This design was run with modified .lib files in place of the original ASAP7 PDK's. Gate delays, capacitances and power were changed (see the excerpt below), so these are not the results of the original ASAP7. The PDK's .lef, .gds and wire RC files are unchanged.

## config.mk

```make
export PLATFORM = asap7
export DESIGN_NAME = jtkiwi_gfx_romsrv
export DESIGN_NICKNAME = d
export VERILOG_FILES = /design/src/rtl/jtkiwi_gfx_romsrv.sv
export SDC_FILE = /design/constraint.sdc
export NUM_CORES = 1
export LEC_CHECK = 0
export ABC_AREA = 1
export ABC_CLOCK_PERIOD_IN_PS = 230
export BUFFER_PORTS_ARGS = -buffer_cell BUFx2_ASAP7_75t_R
export CORE_MARGIN = 1.2
export CORE_UTILIZATION = 55
export CORNER = TC
export DETAILED_ROUTE_END_ITERATION = 6
export PLACE_DENSITY = 0.81
export SKIP_LAST_GASP = 1
export SLEW_MARGIN = 20
export SYNTH_ARGS = -nofsm -noshare
export SYNTH_HDL_FRONTEND = slang
export SYNTH_SLANG_ARGS = --single-unit
export TC_NLDM_LIB_FILES = /design/modified/asap7sc7p5t_AO_RVT_TT_nldm_211120.lib /design/modified/asap7sc7p5t_INVBUF_RVT_TT_nldm_220122.lib /design/modified/asap7sc7p5t_OA_RVT_TT_nldm_211120.lib /design/modified/asap7sc7p5t_SIMPLE_RVT_TT_nldm_211120.lib /design/modified/asap7sc7p5t_SEQ_RVT_TT_nldm_220123.lib
```

## constraint.sdc

```tcl
# times in ps, capacitances in fF
create_clock -name clk -period 230 [get_ports clk]
set_input_delay 23 -clock clk [delete_from_list [all_inputs] [get_ports clk]]
set_output_delay 23 -clock clk [all_outputs]
set_load 2 [all_outputs]
```

## src/rtl/jtkiwi_gfx_romsrv.sv

```systemverilog
// jtkiwi_gfx_romsrv
//   Serves GFX ROM fetches for two clients, the tilemap (scr) and object (obj)
//   engines, from a single SDRAM read port. Each client owns a one-entry cache
//   (tag/valid/data). A hit answers combinationally in the same cycle. Misses
//   are arbitrated onto a req/ack/rdy SDRAM bus, with one read in flight at a
//   time.
// Ports
//   clk, rst_n         system clock; synchronous active-low reset
//   flush              invalidates both cache entries
//   scr_addr/cs/ok/data  tilemap fetch handshake (data is registered)
//   obj_addr/cs/ok/data  object fetch handshake (data is registered)
//   sdr_addr/req       SDRAM read request, held until sdr_ack
//   sdr_ack/rdy/dout   SDRAM accept pulse and the read data pulse
// Parameters
//   AW word address width, DW data width, PRIO (1: scr always wins a tie)
module jtkiwi_gfx_romsrv #(
  parameter int AW   = 18,
  parameter int DW   = 32,
  parameter bit PRIO = 1'b0
) (
  input  logic          clk,
  input  logic          rst_n,
  input  logic          flush,
  input  logic [AW-1:0] scr_addr,
  input  logic          scr_cs,
  output logic          scr_ok,
  output logic [DW-1:0] scr_data,
  input  logic [AW-1:0] obj_addr,
  input  logic          obj_cs,
  output logic          obj_ok,
  output logic [DW-1:0] obj_data,
  output logic [AW-1:0] sdr_addr,
  output logic          sdr_req,
  input  logic          sdr_ack,
  input  logic          sdr_rdy,
  input  logic [DW-1:0] sdr_dout
);

  localparam logic [1:0] ST_IDLE = 2'd0;
  localparam logic [1:0] ST_REQ  = 2'd1;
  localparam logic [1:0] ST_WAIT = 2'd2;

  // Client index 0 is scr, index 1 is obj.
  logic [AW-1:0] cl_addr [2];
  logic [1:0]    cl_cs;
  logic [1:0]    cl_ok;
  logic [1:0]    pend;

  logic [AW-1:0] tag_q  [2];
  logic [AW-1:0] tag_d  [2];
  logic [DW-1:0] data_q [2];
  logic [DW-1:0] data_d [2];
  logic [1:0]    valid_q, valid_d;
  logic [1:0]    state_q, state_d;
  logic          req_q, req_d;
  logic [AW-1:0] addr_q, addr_d;
  logic          who_q, who_d;
  logic          last_q, last_d;
  logic          winner;

  assign cl_addr[0] = scr_addr;
  assign cl_addr[1] = obj_addr;
  assign cl_cs      = {obj_cs, scr_cs};

  generate
    for (genvar gi = 0; gi < 2; gi++) begin : g_hit
      assign cl_ok[gi] = cl_cs[gi] & valid_q[gi] & (tag_q[gi] == cl_addr[gi]);
      assign pend[gi]  = cl_cs[gi] & ~cl_ok[gi];
    end
  endgenerate

  // On a tie, round-robin picks whichever client was not granted last.
  assign winner = (pend[0] & pend[1]) ? (PRIO ? 1'b0 : ~last_q)
                                      : (pend[1] & ~pend[0]);

  always_comb begin
    state_d = state_q;
    req_d   = req_q;
    addr_d  = addr_q;
    who_d   = who_q;
    last_d  = last_q;
    valid_d = valid_q;
    tag_d   = tag_q;
    data_d  = data_q;
    case (state_q)
      ST_IDLE: begin
        if (|pend) begin
          who_d   = winner;
          last_d  = winner;
          addr_d  = cl_addr[winner];
          req_d   = 1'b1;
          state_d = ST_REQ;
        end
      end
      ST_REQ: begin
        if (sdr_ack) begin
          req_d   = 1'b0;
          state_d = ST_WAIT;
        end
      end
      ST_WAIT: begin
        // The fill uses the latched request address, not the client's
        // current address, so a moved client simply misses again later.
        if (sdr_rdy) begin
          data_d[who_q]  = sdr_dout;
          tag_d[who_q]   = addr_q;
          valid_d[who_q] = 1'b1;
          state_d        = ST_IDLE;
        end
      end
      default: begin
        req_d   = 1'b0;
        state_d = ST_IDLE;
      end
    endcase
    // Flush wins over a coincident fill: that entry is stored invalid.
    if (flush) valid_d = '0;
  end

  always_ff @(posedge clk) begin
    if (!rst_n) begin
      state_q <= ST_IDLE;
      req_q   <= 1'b0;
      addr_q  <= '0;
      who_q   <= 1'b0;
      last_q  <= 1'b1;  // obj, so scr wins the first tie
      valid_q <= '0;
      for (int i = 0; i < 2; i++) begin
        tag_q[i]  <= '0;
        data_q[i] <= '0;
      end
    end else begin
      state_q <= state_d;
      req_q   <= req_d;
      addr_q  <= addr_d;
      who_q   <= who_d;
      last_q  <= last_d;
      valid_q <= valid_d;
      for (int i = 0; i < 2; i++) begin
        tag_q[i]  <= tag_d[i];
        data_q[i] <= data_d[i];
      end
    end
  end

  assign scr_ok   = cl_ok[0];
  assign obj_ok   = cl_ok[1];
  assign scr_data = data_q[0];
  assign obj_data = data_q[1];
  assign sdr_req  = req_q;
  assign sdr_addr = addr_q;

endmodule

```

## asap7_excerpts/config.mk

```make
# From asap7/config.mk (excerpt)
# The design's config.mk overrides what is set with ?=.
export DONT_USE_CELLS          = *x1p*_ASAP7* *xp*_ASAP7*
export DONT_USE_CELLS          += SDF* ICG*
export IO_PLACER_H             ?= M4
export IO_PLACER_V             ?= M5
export PLACE_DENSITY ?= 0.60
export MIN_ROUTING_LAYER       ?= M2
export MIN_CLK_ROUTING_LAYER   ?= M4
export MAX_ROUTING_LAYER       ?= M7
```

## asap7_excerpts/tech.lef

```lef
# From asap7/lef/asap7_tech_1x_201209.lef (excerpt)
LAYER M2
  TYPE ROUTING ;
  DIRECTION HORIZONTAL ;
  WIDTH 0.018 ;
  PITCH 0.045 0.036 ;
END M2
LAYER M3
  TYPE ROUTING ;
  DIRECTION VERTICAL ;
  PITCH 0.036 ;
  WIDTH 0.018 ;
END M3
LAYER M4
  TYPE ROUTING ;
  DIRECTION HORIZONTAL ;
  PITCH 0.048 ;
  WIDTH 0.024 ;
END M4
LAYER M5
  TYPE ROUTING ;
  DIRECTION VERTICAL ;
  PITCH 0.048 ;
  WIDTH 0.024 ;
END M5
LAYER M6
  TYPE ROUTING ;
  DIRECTION HORIZONTAL ;
  PITCH 0.064 ;
  WIDTH 0.032 ;
END M6
LAYER M7
  TYPE ROUTING ;
  DIRECTION VERTICAL ;
  PITCH 0.064 ;
  WIDTH 0.032 ;
  TYPE ROUTING ;
  DIRECTION VERTICAL ;
END M7
# From asap7/lef/asap7sc7p5t_28_R_1x_220121a.lef (excerpt)
SITE asap7sc7p5t
  CLASS CORE ;
  SIZE 0.054 BY 0.270 ;
END asap7sc7p5t
```

## asap7_excerpts/setRC.tcl

```tcl
# From asap7/setRC.tcl (excerpt)
# Resistance in kohm and capacitance in fF, per um of wire. Final timing uses extracted values instead.
set_layer_rc -layer M2 -resistance 4.62311E-02 -capacitance 1.84542E-01
set_layer_rc -layer M3 -resistance 3.63251E-02 -capacitance 1.53955E-01
set_layer_rc -layer M4 -resistance 2.03083E-02 -capacitance 1.89434E-01
set_layer_rc -layer M5 -resistance 1.93005E-02 -capacitance 1.71593E-01
set_layer_rc -layer M6 -resistance 1.18619E-02 -capacitance 1.76146E-01
set_layer_rc -layer M7 -resistance 1.25311E-02 -capacitance 1.47030E-01
set_wire_rc -signal -resistance 3.23151E-02 -capacitance 1.73323E-01
set_wire_rc -clock -resistance 5.13971E-02 -capacitance 1.44549E-01
```

## asap7_excerpts/modified/cells.lib

```liberty
/* modified .lib: these are not the original PDK's values */
/* An excerpt, not the whole library; the values are the modified ones that the flow read. Cells:
   for some kinds of gate, the type with the most total area after synthesis (run 1). It also covers
   part of the worst setup path after synthesis (run 1). Delay tables are given for some arcs of
   that path, cut to the rows and columns near its slews and loads. The other tables are samples,
   cut to their first index points. Units and nominal conditions, the same in each file, are given
   once. Other cells, attributes and tables are omitted. */
/* /design/modified/asap7sc7p5t_AO_RVT_TT_nldm_211120.lib (modified) */
library (asap7sc7p5t_AO_RVT_TT_nldm_211120) {
  delay_model : table_lookup;
  capacitive_load_unit (1,ff);
  leakage_power_unit : "1pW";
  time_unit : "1ps";
  voltage_unit : "1V";
  nom_voltage : 0.7;
  lu_table_template (delay_template_7x7_x1) {
    variable_1 : input_net_transition;
    variable_2 : total_output_net_capacitance;
  }
  cell (AOI21x1_ASAP7_75t_R) {
    area : 0.11664;
    leakage_power () {
      value : 82.5234;
    }
    pin (Y) {
      direction : output;
      function : "(!A1 * !B) + (!A2 * !B)";
      timing () {
        related_pin : "A1";
        timing_sense : negative_unate;
        timing_type : combinational;
        cell_rise (delay_template_7x7_x1) {
          index_1 ("5, 10");
          index_2 ("0.36, 0.72, 1.44");
          values ( \
            "8.88191, 10.5429, 13.7346", \
            "10.2376, 11.8829, 15.0936" \
          );
        }
      }
    }
    pin (A1) {
      direction : input;
      capacitance : 1.03464;
      rise_capacitance : 1.02191;
      fall_capacitance : 1.03464;
    }
    pin (A2) {
      direction : input;
      capacitance : 0.895859;
      rise_capacitance : 0.895859;
      fall_capacitance : 0.895092;
    }
    pin (B) {
      direction : input;
      capacitance : 1.05496;
      rise_capacitance : 1.05496;
      fall_capacitance : 1.05313;
    }
  }
}
/* /design/modified/asap7sc7p5t_INVBUF_RVT_TT_nldm_220122.lib (modified) */
library (asap7sc7p5t_INVBUF_RVT_TT_nldm_211120) {
  lu_table_template (delay_template_7x7_x1) {
    variable_1 : input_net_transition;
    variable_2 : total_output_net_capacitance;
  }
  cell (BUFx2_ASAP7_75t_R) {
    area : 0.0729;
    leakage_power () {
      value : 92.7697;
    }
    pin (Y) {
      direction : output;
      function : "A";
    }
    pin (A) {
      direction : input;
      capacitance : 0.480851;
      rise_capacitance : 0.480851;
      fall_capacitance : 0.480807;
    }
  }
  cell (BUFx6f_ASAP7_75t_R) {
    area : 0.1458;
    pin (Y) {
      direction : output;
      function : "A";
      timing () {
        related_pin : "A";
        timing_sense : positive_unate;
        timing_type : combinational;
        cell_rise (delay_template_7x7_x1) {
          index_1 ("10, 20, 40");
          index_2 ("5.76, 11.52");
          values ( \
            "15.8226, 19.3998", \
            "18.591, 22.1534", \
            "22.8402, 26.4417" \
          );
        }
      }
    }
    pin (A) {
      direction : input;
      capacitance : 1.08258;
      rise_capacitance : 1.08152;
      fall_capacitance : 1.08258;
    }
  }
  cell (INVx1_ASAP7_75t_R) {
    area : 0.04374;
    leakage_power () {
      value : 43.485;
    }
    pin (Y) {
      direction : output;
      function : "!A";
      timing () {
        related_pin : "A";
        timing_sense : negative_unate;
        timing_type : combinational;
        cell_fall (delay_template_7x7_x1) {
          index_1 ("10, 20, 40");
          index_2 ("0.72, 1.44");
          values ( \
            "5.24485, 6.90853", \
            "6.87215, 9.09452", \
            "9.02292, 12.1194" \
          );
        }
      }
    }
    pin (A) {
      direction : input;
      capacitance : 0.619928;
      rise_capacitance : 0.619928;
      fall_capacitance : 0.619647;
    }
  }
}
/* /design/modified/asap7sc7p5t_OA_RVT_TT_nldm_211120.lib (modified) */
library (asap7sc7p5t_OA_RVT_TT_nldm_211120) {
  lu_table_template (delay_template_7x7_x1) {
    variable_1 : input_net_transition;
    variable_2 : total_output_net_capacitance;
  }
  power_lut_template (power_template_7x7_x1) {
    variable_1 : input_transition_time;
    variable_2 : total_output_net_capacitance;
  }
  cell (OA211x2_ASAP7_75t_R) {
    area : 0.11664;
    leakage_power () {
      value : 125.172;
    }
    pin (Y) {
      direction : output;
      function : "(A1 * B * C) + (A2 * B * C)";
      internal_power () {
        related_pin : "C";
        when : "(!A1 * A2 * B)";
        rise_power (power_template_7x7_x1) {
          index_1 ("5, 10, 20");
          index_2 ("1.44, 2.88, 5.76");
          values ( \
            "0.255431, 0.263822, 0.274541", \
            "0.252756, 0.261335, 0.272791", \
            "0.250851, 0.258772, 0.269539" \
          );
        }
      }
    }
    pin (A1) {
      direction : input;
      capacitance : 0.434402;
      rise_capacitance : 0.429979;
      fall_capacitance : 0.434402;
    }
    pin (A2) {
      direction : input;
      capacitance : 0.460048;
      rise_capacitance : 0.459819;
      fall_capacitance : 0.460048;
    }
    pin (B) {
      direction : input;
      capacitance : 0.350493;
      rise_capacitance : 0.350493;
      fall_capacitance : 0.344919;
    }
    pin (C) {
      direction : input;
      capacitance : 0.359964;
      rise_capacitance : 0.359964;
      fall_capacitance : 0.352312;
    }
  }
  cell (OAI21x1_ASAP7_75t_R) {
    area : 0.11664;
    pin (Y) {
      direction : output;
      function : "(!A1 * !A2) + (!B)";
      timing () {
        related_pin : "A2";
        timing_sense : negative_unate;
        timing_type : combinational;
        cell_rise (delay_template_7x7_x1) {
          index_1 ("5, 10, 20");
          index_2 ("1.44, 2.88, 5.76, 11.52");
          values ( \
            "9.34949, 13.3456, 21.2657, 37.094", \
            "10.3198, 14.3301, 22.2709, 38.0957", \
            "12.2182, 16.2278, 24.1756, 39.9763" \
          );
        }
      }
    }
    pin (A1) {
      direction : input;
      capacitance : 0.990036;
      rise_capacitance : 0.990036;
      fall_capacitance : 0.976375;
    }
    pin (A2) {
      direction : input;
      capacitance : 0.847722;
      rise_capacitance : 0.847722;
      fall_capacitance : 0.847656;
    }
    pin (B) {
      direction : input;
      capacitance : 1.11311;
      rise_capacitance : 1.11121;
      fall_capacitance : 1.11311;
    }
  }
}
/* /design/modified/asap7sc7p5t_SIMPLE_RVT_TT_nldm_211120.lib (modified) */
library (asap7sc7p5t_SIMPLE_RVT_TT_nldm_211120) {
  lu_table_template (delay_template_7x7_x1) {
    variable_1 : input_net_transition;
    variable_2 : total_output_net_capacitance;
  }
  power_lut_template (power_template_7x7_x1) {
    variable_1 : input_transition_time;
    variable_2 : total_output_net_capacitance;
  }
  cell (AND3x1_ASAP7_75t_R) {
    area : 0.08748;
    leakage_power () {
      value : 118.897;
    }
    pin (Y) {
      direction : output;
      function : "(A * B * C)";
      timing () {
        related_pin : "A";
        timing_sense : positive_unate;
        timing_type : combinational;
        cell_rise (delay_template_7x7_x1) {
          index_1 ("5, 10, 20");
          index_2 ("0.72, 1.44, 2.88");
          values ( \
            "26.0648, 30.5659, 38.2635", \
            "27.6068, 32.1642, 39.7734", \
            "31.0175, 35.4438, 43.128" \
          );
        }
      }
    }
    pin (A) {
      direction : input;
      capacitance : 0.406931;
      rise_capacitance : 0.40648;
      fall_capacitance : 0.406931;
    }
    pin (B) {
      direction : input;
      capacitance : 0.38158;
      rise_capacitance : 0.38158;
      fall_capacitance : 0.37336;
    }
    pin (C) {
      direction : input;
      capacitance : 0.38108;
      rise_capacitance : 0.38108;
      fall_capacitance : 0.372101;
    }
  }
  cell (NAND2x1_ASAP7_75t_R) {
    area : 0.08748;
    leakage_power () {
      value : 65.6896;
    }
    pin (Y) {
      direction : output;
      function : "(!A) + (!B)";
      timing () {
        related_pin : "A";
        timing_sense : negative_unate;
        timing_type : combinational;
        cell_fall (delay_template_7x7_x1) {
          index_1 ("5, 10, 20, 40");
          index_2 ("0.72, 1.44");
          values ( \
            "7.10577, 9.10632", \
            "8.37171, 10.3936", \
            "10.1049, 12.4839", \
            "12.5613, 15.4936" \
          );
        }
      }
      internal_power () {
        related_pin : "B";
        rise_power (power_template_7x7_x1) {
          index_1 ("5, 10");
          index_2 ("0.72, 1.44");
          values ( \
            "0.333499, 0.346766", \
            "0.320379, 0.330773" \
          );
        }
      }
    }
    pin (A) {
      direction : input;
      capacitance : 0.782245;
      rise_capacitance : 0.782245;
      fall_capacitance : 0.753637;
    }
    pin (B) {
      direction : input;
      capacitance : 0.782361;
      rise_capacitance : 0.781186;
      fall_capacitance : 0.782361;
    }
  }
  cell (NOR2x1_ASAP7_75t_R) {
    area : 0.08748;
    leakage_power () {
      value : 55.8027;
    }
    pin (Y) {
      direction : output;
      function : "(!A * !B)";
      timing () {
        related_pin : "A";
        timing_sense : negative_unate;
        timing_type : combinational;
        cell_rise (delay_template_7x7_x1) {
          index_1 ("5, 10");
          index_2 ("0.72, 1.44, 2.88");
          values ( \
            "9.97086, 12.985, 18.923", \
            "11.5862, 14.6242, 20.593" \
          );
        }
      }
    }
    pin (A) {
      direction : input;
      capacitance : 0.75102;
      rise_capacitance : 0.722807;
      fall_capacitance : 0.75102;
    }
    pin (B) {
      direction : input;
      capacitance : 0.762885;
      rise_capacitance : 0.762885;
      fall_capacitance : 0.761033;
    }
  }
  cell (OR3x1_ASAP7_75t_R) {
    area : 0.08748;
    leakage_power () {
      value : 79.0292;
    }
    pin (Y) {
      direction : output;
      function : "(A) + (B) + (C)";
      timing () {
        related_pin : "A";
        timing_sense : positive_unate;
        timing_type : combinational;
        cell_fall (delay_template_7x7_x1) {
          index_1 ("5, 10");
          index_2 ("0.72, 1.44, 2.88");
          values ( \
            "20.5966, 23.4723, 28.2242", \
            "21.4285, 24.305, 29.0418" \
          );
        }
      }
    }
    pin (A) {
      direction : input;
      capacitance : 0.437717;
      rise_capacitance : 0.437717;
      fall_capacitance : 0.436165;
    }
    pin (B) {
      direction : input;
      capacitance : 0.409266;
      rise_capacitance : 0.40089;
      fall_capacitance : 0.409266;
    }
    pin (C) {
      direction : input;
      capacitance : 0.409478;
      rise_capacitance : 0.40032;
      fall_capacitance : 0.409478;
    }
  }
  cell (XOR2x2_ASAP7_75t_R) {
    area : 0.16038;
    leakage_power () {
      value : 248.867;
    }
    pin (Y) {
      direction : output;
      function : "(A * !B) + (!A * B)";
      timing () {
        related_pin : "A";
        timing_sense : positive_unate;
        timing_type : combinational;
        when : "!B";
        cell_rise (delay_template_7x7_x1) {
          index_1 ("5, 10");
          index_2 ("1.44, 2.88, 5.76");
          values ( \
            "19.0378, 22.2665, 27.8", \
            "20.0348, 23.2613, 28.7947" \
          );
        }
      }
    }
    pin (A) {
      direction : input;
      capacitance : 0.893212;
      rise_capacitance : 0.813973;
      fall_capacitance : 0.893212;
    }
    pin (B) {
      direction : input;
      capacitance : 0.94287;
      rise_capacitance : 0.94287;
      fall_capacitance : 0.935407;
    }
  }
}
/* /design/modified/asap7sc7p5t_SEQ_RVT_TT_nldm_220123.lib (modified) */
library (asap7sc7p5t_SEQ_RVT_TT_nldm_220123) {
  lu_table_template (delay_template_7x7) {
    variable_1 : input_net_transition;
    variable_2 : total_output_net_capacitance;
  }
  power_lut_template (passive_power_template_7x1) {
    variable_1 : input_transition_time;
  }
  cell (DFFHQNx1_ASAP7_75t_R) {
    area : 0.2916;
    leakage_power () {
      value : 227.44;
    }
    pin (QN) {
      direction : output;
      function : "IQN";
      timing () {
        related_pin : "CLK";
        timing_sense : non_unate;
        timing_type : rising_edge;
        cell_fall (delay_template_7x7) {
          index_1 ("5, 10");
          index_2 ("2.88, 5.76");
          values ( \
            "41.2614, 49.9598", \
            "42.4782, 51.1769" \
          );
        }
      }
    }
    pin (CLK) {
      direction : input;
      capacitance : 0.417768;
      rise_capacitance : 0.417531;
      fall_capacitance : 0.417768;
      internal_power () {
        when : "(!D * !QN)";
        fall_power (passive_power_template_7x1) {
          index_1 ("5, 10");
          values ( \
            "0.636959, 0.63315" \
          );
        }
      }
    }
    pin (D) {
      direction : input;
      capacitance : 0.491763;
      rise_capacitance : 0.491763;
      fall_capacitance : 0.489021;
    }
    ff (IQN,IQNN) {
      clocked_on : "CLK";
      next_state : "!D";
    }
  }
}
```

Results with the modified .lib:
The excerpt's cells in the synthesized netlist (run 1)
{"lib_cell": "DFFHQNx1", "n": 125, "area_um2": 36.450}
{"lib_cell": "OA211x2", "n": 106, "area_um2": 12.364}
{"lib_cell": "NAND2x1", "n": 120, "area_um2": 10.498}
{"lib_cell": "BUFx2", "n": 135, "area_um2": 9.842}
{"lib_cell": "INVx1", "n": 163, "area_um2": 7.130}
{"lib_cell": "OAI21x1", "n": 49, "area_um2": 5.715}
{"lib_cell": "NOR2x1", "n": 36, "area_um2": 3.149}
{"lib_cell": "AOI21x1", "n": 19, "area_um2": 2.216}
{"lib_cell": "XOR2x2", "n": 4, "area_um2": 0.642}
{"lib_cell": "OR3x1", "n": 6, "area_um2": 0.525}
{"lib_cell": "BUFx6f", "n": 2, "area_um2": 0.292}
{"lib_cell": "AND3x1", "n": 1, "area_um2": 0.087}
{"lib_cell": "types not in the excerpt (19)", "n": 78, "area_um2": 9.244}
{"lib_cell": "total", "n": 844, "area_um2": 98.153}

Cell delays on the worst setup path before layout (run 1)
No wires, ideal clock.
{"block": "synth_path_start", "path_type": "register to register", "launch_clk_at_ps": 0.0}
{"lib_cell": "DFFHQNx1", "pins": "CLK to QN", "edge_in_out": "rise to fall", "input_slew_ps": 0.0, "load_fF": 3.44, "cell_delay_ps": 41.7}
{"lib_cell": "NAND2x1", "pins": "A to Y", "edge_in_out": "fall to rise", "input_slew_ps": 26.9, "load_fF": 0.62, "cell_delay_ps": 16.4}
{"lib_cell": "INVx1", "pins": "A to Y", "edge_in_out": "rise to fall", "input_slew_ps": 16.0, "load_fF": 0.85, "cell_delay_ps": 6.6}
{"lib_cell": "OR3x1", "pins": "A to Y", "edge_in_out": "fall to fall", "input_slew_ps": 6.8, "load_fF": 0.75, "cell_delay_ps": 21.0}
{"lib_cell": "NOR2x1", "pins": "A to Y", "edge_in_out": "fall to rise", "input_slew_ps": 9.8, "load_fF": 0.78, "cell_delay_ps": 11.8}
{"lib_cell": "NAND2x1", "pins": "A to Y", "edge_in_out": "rise to fall", "input_slew_ps": 13.1, "load_fF": 0.85, "cell_delay_ps": 9.3}
{"lib_cell": "OAI21x1", "pins": "A2 to Y", "edge_in_out": "fall to rise", "input_slew_ps": 9.7, "load_fF": 4.55, "cell_delay_ps": 18.9}
{"lib_cell": "INVx1", "pins": "A to Y", "edge_in_out": "rise to fall", "input_slew_ps": 32.9, "load_fF": 0.98, "cell_delay_ps": 9.3}
{"lib_cell": "OAI21x1", "pins": "A1 to Y", "edge_in_out": "fall to rise", "input_slew_ps": 10.0, "load_fF": 3.94, "cell_delay_ps": 17.4}
{"lib_cell": "BUFx6f", "pins": "A to Y", "edge_in_out": "rise to rise", "input_slew_ps": 29.2, "load_fF": 9.80, "cell_delay_ps": 23.1}
{"lib_cell": "NAND2x2", "pins": "B to Y", "edge_in_out": "rise to fall", "input_slew_ps": 16.0, "load_fF": 1.79, "cell_delay_ps": 9.7}
{"lib_cell": "NAND3x2", "pins": "C to Y", "edge_in_out": "fall to rise", "input_slew_ps": 10.9, "load_fF": 0.49, "cell_delay_ps": 13.8}
{"block": "synth_capture", "arrival_ps": 198.8, "t_required_ps": 215.5, "setup_slack_ps": 16.7}

Results with the modified .lib:
==> flow_metrics.tcl, run 1 <==
set metrics [dict create \
    start_util_pct 57.0 \
    design.die.area_um2 248 \
    synth-async-reset-ratio_pct 0 \
    final_cells 1140 \
    cp.required_ps 207 \
    max_cap_viol_count 0 \
    grt_max_degree 104 \
    vias 7454 \
    syn2layout_area_growth_pct 22.7 \
    fmax_mhz 3840 \
    final_cell_mix "BUFx2 (264), INVx1 (161), DFFHQNx1 (125), NAND2x1 (120), OA211x2 (106)" \
    cp_max_fo 2 \
    endpoint_kind "output pin" \
    min_from "scr_addr[8]" \
    violations "negative setup slack" \
    ir_drop_uv 6540 \
    layout_commonest_cell "BUFx2" \
    crit_buf_inv 3 \
    synth_cell_types 31 \
    cts_root_buffer "BUFx4" \
    m4WireLength_um 266 \
    critPathMaxStageDelay_ps 38 \
    crit_chain "BUFx3 > INVx2 > AO22x1 > OR4x1 > OR5x1 > NOR2x1 > BUFx3" \
    clk_latency_ps 67 \
    hpwl_um 1510 \
    drtIter0Drc 178 \
    die_w_um 15.8 \
    drcViolationCount 0 \
    dr_wl_m3_um 1040 \
    setup_violations 12 \
    netlist_instances 844 \
    p_clk_share_pct 41.8 \
    drt_pass1_iterations 6 \
    ys_ff_latch 125 \
    period_share_pct 113 \
    p_per_area_mw_per_mm2 15400 \
    antenna_cells 0 \
    rsz0062_at_grt "yes" \
    grt_use_total_pct 10.6 \
    path_clk_slew_ps 12 \
    gp_congestion 0.570 \
    die_h_um 15.8 \
    yosysWarningCount 1 \
    port_buffers 159 \
    cp-start-kind "flop" \
    p_leak_nw 91.7 \
    multi_input_area_um2 42.7 \
    rows 48 \
    whs_ps 3.25 \
    io_pins 160 \
    nets 1106 \
    first_global_vias 6824 \
    dpl.cell_count 975 \
    drive_gt1_share_pct 46.5 \
    ant_nets 0 \
    r2r_start "tag_q[25]" \
    cpMostUsedCell "BUFx3" \
    h-tree-depth 4 \
    fin_ws_ps -30.7 \
    final_util_pct 70.0 \
    worstSetupStartpoint "tag_q[25]" \
    netSwitchingFraction_pct 23.8 \
    avgRoutedWirePerCell_um 1.92 \
    nFillCells 844 \
    tns_ps -51.8 \
    drv_slew 0 \
    seq_power_share_pct 42.1 \
    syn_area_um2 98.2 \
    cts_made_buffers 17 \
    dp_slack_ps -1.13 \
    wl_m2_um 802 \
    grt_pass1_wl_um 3380 \
    clock_skew_ps 5.03 \
    cpMaxStageDelayCell "DFFHQNx1" \
    p_sw_uw 441 \
    seq_area_um2 36.5 \
    gr-total-overflow 0 \
    cts.path.max_buffers 2 \
    status "finished with violations" \
    ys.flop_type "DFFHQNx1" \
    hold_class "in2reg" \
    cp_top_family "simple AND/OR/NAND/NOR gates" \
    cts_tree "done" \
    synth_fp_nets 919 \
    viasPerCell 6.54 \
    fin_crit_ps 261 \
    drt-total-wl_um 2190 \
    hold_viol 0 \
    cts_sinks 125 \
    seq_area_frac_synth_pct 37.1 \
    synth.avg_cell_area_um2 0.116 \
    slew_headroom_pct 50.4 \
    cp_data_arrival_time_ps 238 \
    core_um2 172 \
    comb_power_share_pct 16.2 \
    tightest_slew_ps 159 \
    critPathKind "reg2out" \
    power.internal_mw 1.41 \
]
==> stage by stage <==
stage          cell area (um^2)  power (mW)
3_5_place_dp                104        1.04
6_report                    120        1.85
3_3_place_gp                104        1.04
4_1_cts                     118        1.83
5_1_grt                     120        1.89
2_1_floorplan              98.2       0.983
==> Yosys cell counts, types with 2 or more instances <==
| cell type | instances | share of area (%) |
|---|---|---|
| INVx1 | 163 | 7.3 |
| BUFx2 | 135 | 10 |
| DFFHQNx1 | 125 | 37 |
| NAND2x1 | 120 | 11 |
| OA211x2 | 106 | 13 |
| OAI21x1 | 49 | 5.8 |
| NOR2x1 | 36 | 3.2 |
| OAI22x1 | 21 | 3.1 |
| AOI21x1 | 19 | 2.3 |
| INVx2 | 19 | 1.1 |
| AO21x1 | 6 | 0.53 |
| OR3x1 | 6 | 0.53 |
| NAND3x1 | 4 | 0.65 |
| XOR2x2 | 4 | 0.65 |
| BUFx4f | 3 | 0.36 |
| OR2x2 | 3 | 0.27 |
| OR4x1 | 3 | 0.31 |
| XNOR2x1 | 3 | 0.53 |
| AO22x1 | 2 | 0.27 |
| BUFx6f | 2 | 0.30 |
| NAND2x2 | 2 | 0.30 |
| NOR3x1 | 2 | 0.33 |
| OR5x1 | 2 | 0.24 |
| XNOR2x2 | 2 | 0.33 |
==> cells by family after synthesis <==
| family | after synthesis | synth area share [%] |
|---|---|---|
| AO/OA/AOI/OAI | 205 | 24.9 |
| XOR/XNOR | 9 | 1.52 |
| buffers and inverters | 324 | 19.4 |
| flip-flops | 125 | 37.1 |
| AND/OR/NAND/NOR | 181 | 17.1 |
==> layer usage <==
layer,vias up,share of wire (%),track usage [%]
M7,-,0,0
M2,3872,37,23.9
M3,539,48,20.6
M1,2950,-,-
M5,0,3.6,2.90
M4,93,12,4.61
M6,0,0,0
==> worst register-to-register path: cells and delay by family, from the launching register on <==
family          cells  stage delay [ps]
buf+inv             5               71
compound gates      4               55
simple gates        4               42
flops               1               37
xor+xnor            1               18
==> state kept, by name, summed over array words and instances, names as in the netlist <==
register and flops:
tag_q 36, who_q 1, obj_data 32, sdr_addr 18
sdr_req 1, state_q 2, scr_data 32, last_q 1
valid_q 2
==> final cells by class <==
class	count	share of cell area, %
clock buffer	23	4.39
tap	96	2.32
sequential	125	30.3
inverter	183	6.95
multi-input combinational	395	35.5
clock inverter	9	0.666
timing repair buffer	309	19.9
==> power groups by stage <==
stage | Combinational (mW) | Sequential [mW] | Clock (mW)
2_1_floorplan | 0.187 | 0.796 | 0
3_3_place_gp | 0.245 | 0.797 | 0
3_5_place_dp | 0.247 | 0.798 | 0
4_1_cts | 0.279 | 0.779 | 0.775
5_1_grt | 0.312 | 0.779 | 0.795
6_report | 0.299 | 0.779 | 0.773
==> path summary, 6_finish.rpt <==
path                 end  slack [ps]  cells after the start
min reg2reg  sdr_addr[7]          48                      3
min          sdr_addr[8]           3                      6
max reg2reg  sdr_addr[9]          -3                     14
max               scr_ok         -31                      7
==> repair_timing <==
action	in CTS	in global routing
setup endpoints to repair	8	22
setup buffers	9	14
endpoints found under the hold margin	86	2
hold buffers	105	2
resized for setup	5	17
pin swaps	9	24
cloned	0	3
(Power assumes the default switching activity.)
==> run 2: changes to the inputs <==
--- a/config.mk
+++ b/config.mk
@@ -7,7 +7,7 @@
 export LEC_CHECK = 0
 export ABC_AREA = 1
 export ABC_CLOCK_PERIOD_IN_PS = 230
-export BUFFER_PORTS_ARGS = -buffer_cell BUFx2_ASAP7_75t_R
+export BUFFER_PORTS_ARGS = -buffer_cell BUFx4_ASAP7_75t_R
 export CORE_MARGIN = 1.2
 export CORE_UTILIZATION = 55
 export CORNER = TC
Results with the modified .lib:
==> run 2 against run 1 <==
The run still ends with negative setup slack unresolved. Non-clock buffer count down 30. Register-to-register slack worse by 19 ps. Sequential cell count unchanged. Final area up 1.7%. Hold slack worse by 1.4 ps. Count of clock-buffer cells in the layout unchanged. Routed wire length down 1.3%. Global-route usage down 0.39 points. Combinational power up 4%. Die area unchanged. Fmax up 0.71%. Sequential power about the same. Largest cell class unchanged.
==> flow_metrics.tcl, run 2 (same netlist as run 1, synthesis figures left out) <==
set metrics [dict create \
    drcViolationCount 0 \
    syn2layout_area_growth_pct 24.9 \
    cp_data_arrival_time_ps 236 \
    p_sw_uw 419 \
    p_leak_nw 96.8 \
    port_buffers 159 \
    cp.required_ps 207 \
    cpMaxStageDelayCell "DFFHQNx1" \
    die_h_um 15.8 \
    drt_pass1_iterations 4 \
    clk_latency_ps 66 \
    layout_commonest_cell "INVx1" \
    largest_reg_flops 36 \
    start_util_pct 57.0 \
    cts_tree "done" \
    critPathMaxStageDelay_ps 37 \
    cp-start-kind "flop" \
    power_mw 1.79 \
    gp_congestion 0.571 \
    max_cap_viol_count 0 \
    hold_class "in2reg" \
    nets 1077 \
    status "finished with violations" \
    hpwl_um 1510 \
    drv_slew 0 \
    antenna_cells 0 \
    drt-total-wl_um 2160 \
    die_w_um 15.8 \
    cts_sinks 125 \
    p_clk_share_pct 39.3 \
    core_um2 172 \
    ant_nets 0 \
    slew_headroom_pct 50.2 \
    fin_crit_ps 259 \
    final_cell_mix "INVx1 (162), BUFx4 (158), DFFHQNx1 (125), NAND2x1 (120), OA211x2 (106)" \
    whs_ps 1.87 \
    tightest_slew_ps 159 \
    cp_max_fo 2 \
    cts.path.max_buffers 2 \
    path_clk_slew_ps 11 \
    p_per_area_mw_per_mm2 14600 \
    seq_power_share_pct 43.4 \
    crit_buf_inv 3 \
    cts_made_buffers 17 \
    final_util_pct 71.2 \
    violations "negative setup slack" \
    nFillCells 836 \
    crit_chain "BUFx3 > INVx2 > AO22x1 > OR4x1 > OR5x1 > NOR2x1 > BUFx4f" \
    vias 7205 \
    ir_drop_uv 6320 \
    drive_gt1_share_pct 45.5 \
    hold_viol 0 \
    cts_root_buffer "BUFx4" \
    regMostFlops "tag_q" \
    grt_pass1_wl_um 3270 \
    grt_use_total_pct 10.3 \
    cp_top_family "simple AND/OR/NAND/NOR gates" \
    viasPerCell 6.49 \
    rsz0062_at_grt "yes" \
    power.internal_mw 1.38 \
    design.die.area_um2 248 \
    netSwitchingFraction_pct 23.3 \
    first_global_vias 6679 \
    fmax_mhz 3860 \
    io_pins 160 \
    h-tree-depth 4 \
    grt_max_degree 104 \
    rows 48 \
    gr-total-overflow 0 \
    avgRoutedWirePerCell_um 1.95 \
    endpoint_kind "output pin" \
    drtIter0Drc 193 \
    period_share_pct 113 \
    fin_ws_ps -28.9 \
    critPathKind "reg2out" \
    clock_skew_ps 4.04 \
    setup_violations 23 \
    comb_power_share_pct 17.3 \
]
run 2: cell count changes in the layout (fill, tap and decap cells not counted):
cell,previous run,this run
INVx4,4,3
BUFx4f,0,4
BUFx6f,14,12
BUFx2,264,88
NOR2x1,34,27
BUFx16f,6,4
NOR2x2,3,10
INVx5,4,3
BUFx3,31,20
INVx2,21,22
INVx1,161,162
BUFx4,1,158
run 2: cell type report:
class                           count  area [um^2]  share of cell area [%]
Clock buffer                       23         4.88                    3.99
Clock inverter                      8        0.671                   0.547
Inverter                          183         8.34                    6.81
Multi-Input combinational cell    395         43.2                    35.2
Sequential cell                   125         36.5                    29.7
Tap cell                           96         2.80                    2.28
Timing Repair Buffer              279         26.2                    21.4
Timing Repair inverter              1       0.0729                  0.0595
run 2: layer usage:
layer / routed length (um) / GRT usage, %
M7: 0 / 0
M6: 0 / 0
M5: 99 / 3.63
M4: 279 / 5.17
M3: 1010 / 19.5
M2: 773 / 22.0
run 2: path summary, 6_finish.rpt:
path | start | to | slack [ps] | depth (start not counted)
worst max register to register | tag_q[6] | sdr_addr[4] | -21 | 14
worst min register to register | sdr_addr[15] | sdr_addr[15] | 48 | 3
worst max-delay path | tag_q[25] | scr_ok | -29 | 7
worst min-delay path | obj_addr[3] | sdr_addr[3] | 2 | 5
run 2: power by group through the flow:
stage	Clock [mW]	Sequential (mW)	Combinational, mW
final	0.706	0.780	0.310
after global routing	0.732	0.780	0.323
after CTS	0.713	0.780	0.290
after detailed placement	0	0.797	0.270
after global placement	0	0.797	0.269
after floorplan	0	0.796	0.187
run 2: stage by stage:
step	cell area [um^2]	setup WS, ps	std cells	setup TNS, ps
after floorplan	98.2	16.7	844	0
after global placement	108	6.72	975	0
after detailed placement	108	1.33	975	0
after CTS	119	-30.4	1070	-44.1
after global routing	123	-38.3	1110	-555
final	123	-28.9	1110	-372
run 2: what timing repair did:
item / 4_1_cts / 5_1_grt
hold buffers: 58 / 30
cloned: 0 / 3
endpoints found under the hold margin: 85 / 50
setup endpoints to repair: 15 / 21
setup buffers: 6 / 9
gates resized for setup: 4 / 16
pin swaps: 3 / 25
run 2: worst reg2reg max path, stage by stage, from the launching register on:
cell	delay [ps]
DFFHQNx1	44
INVx1	9
OAI22x1	9
NOR2x1	15
NAND2x1	14
NOR2x1	12
NAND2x1	17
BUFx3	17
OAI21x1	8
INVx2	11
OAI21x1	21
BUFx6f	26
AOI21x1	19
OAI21x1	13
INVx2	5
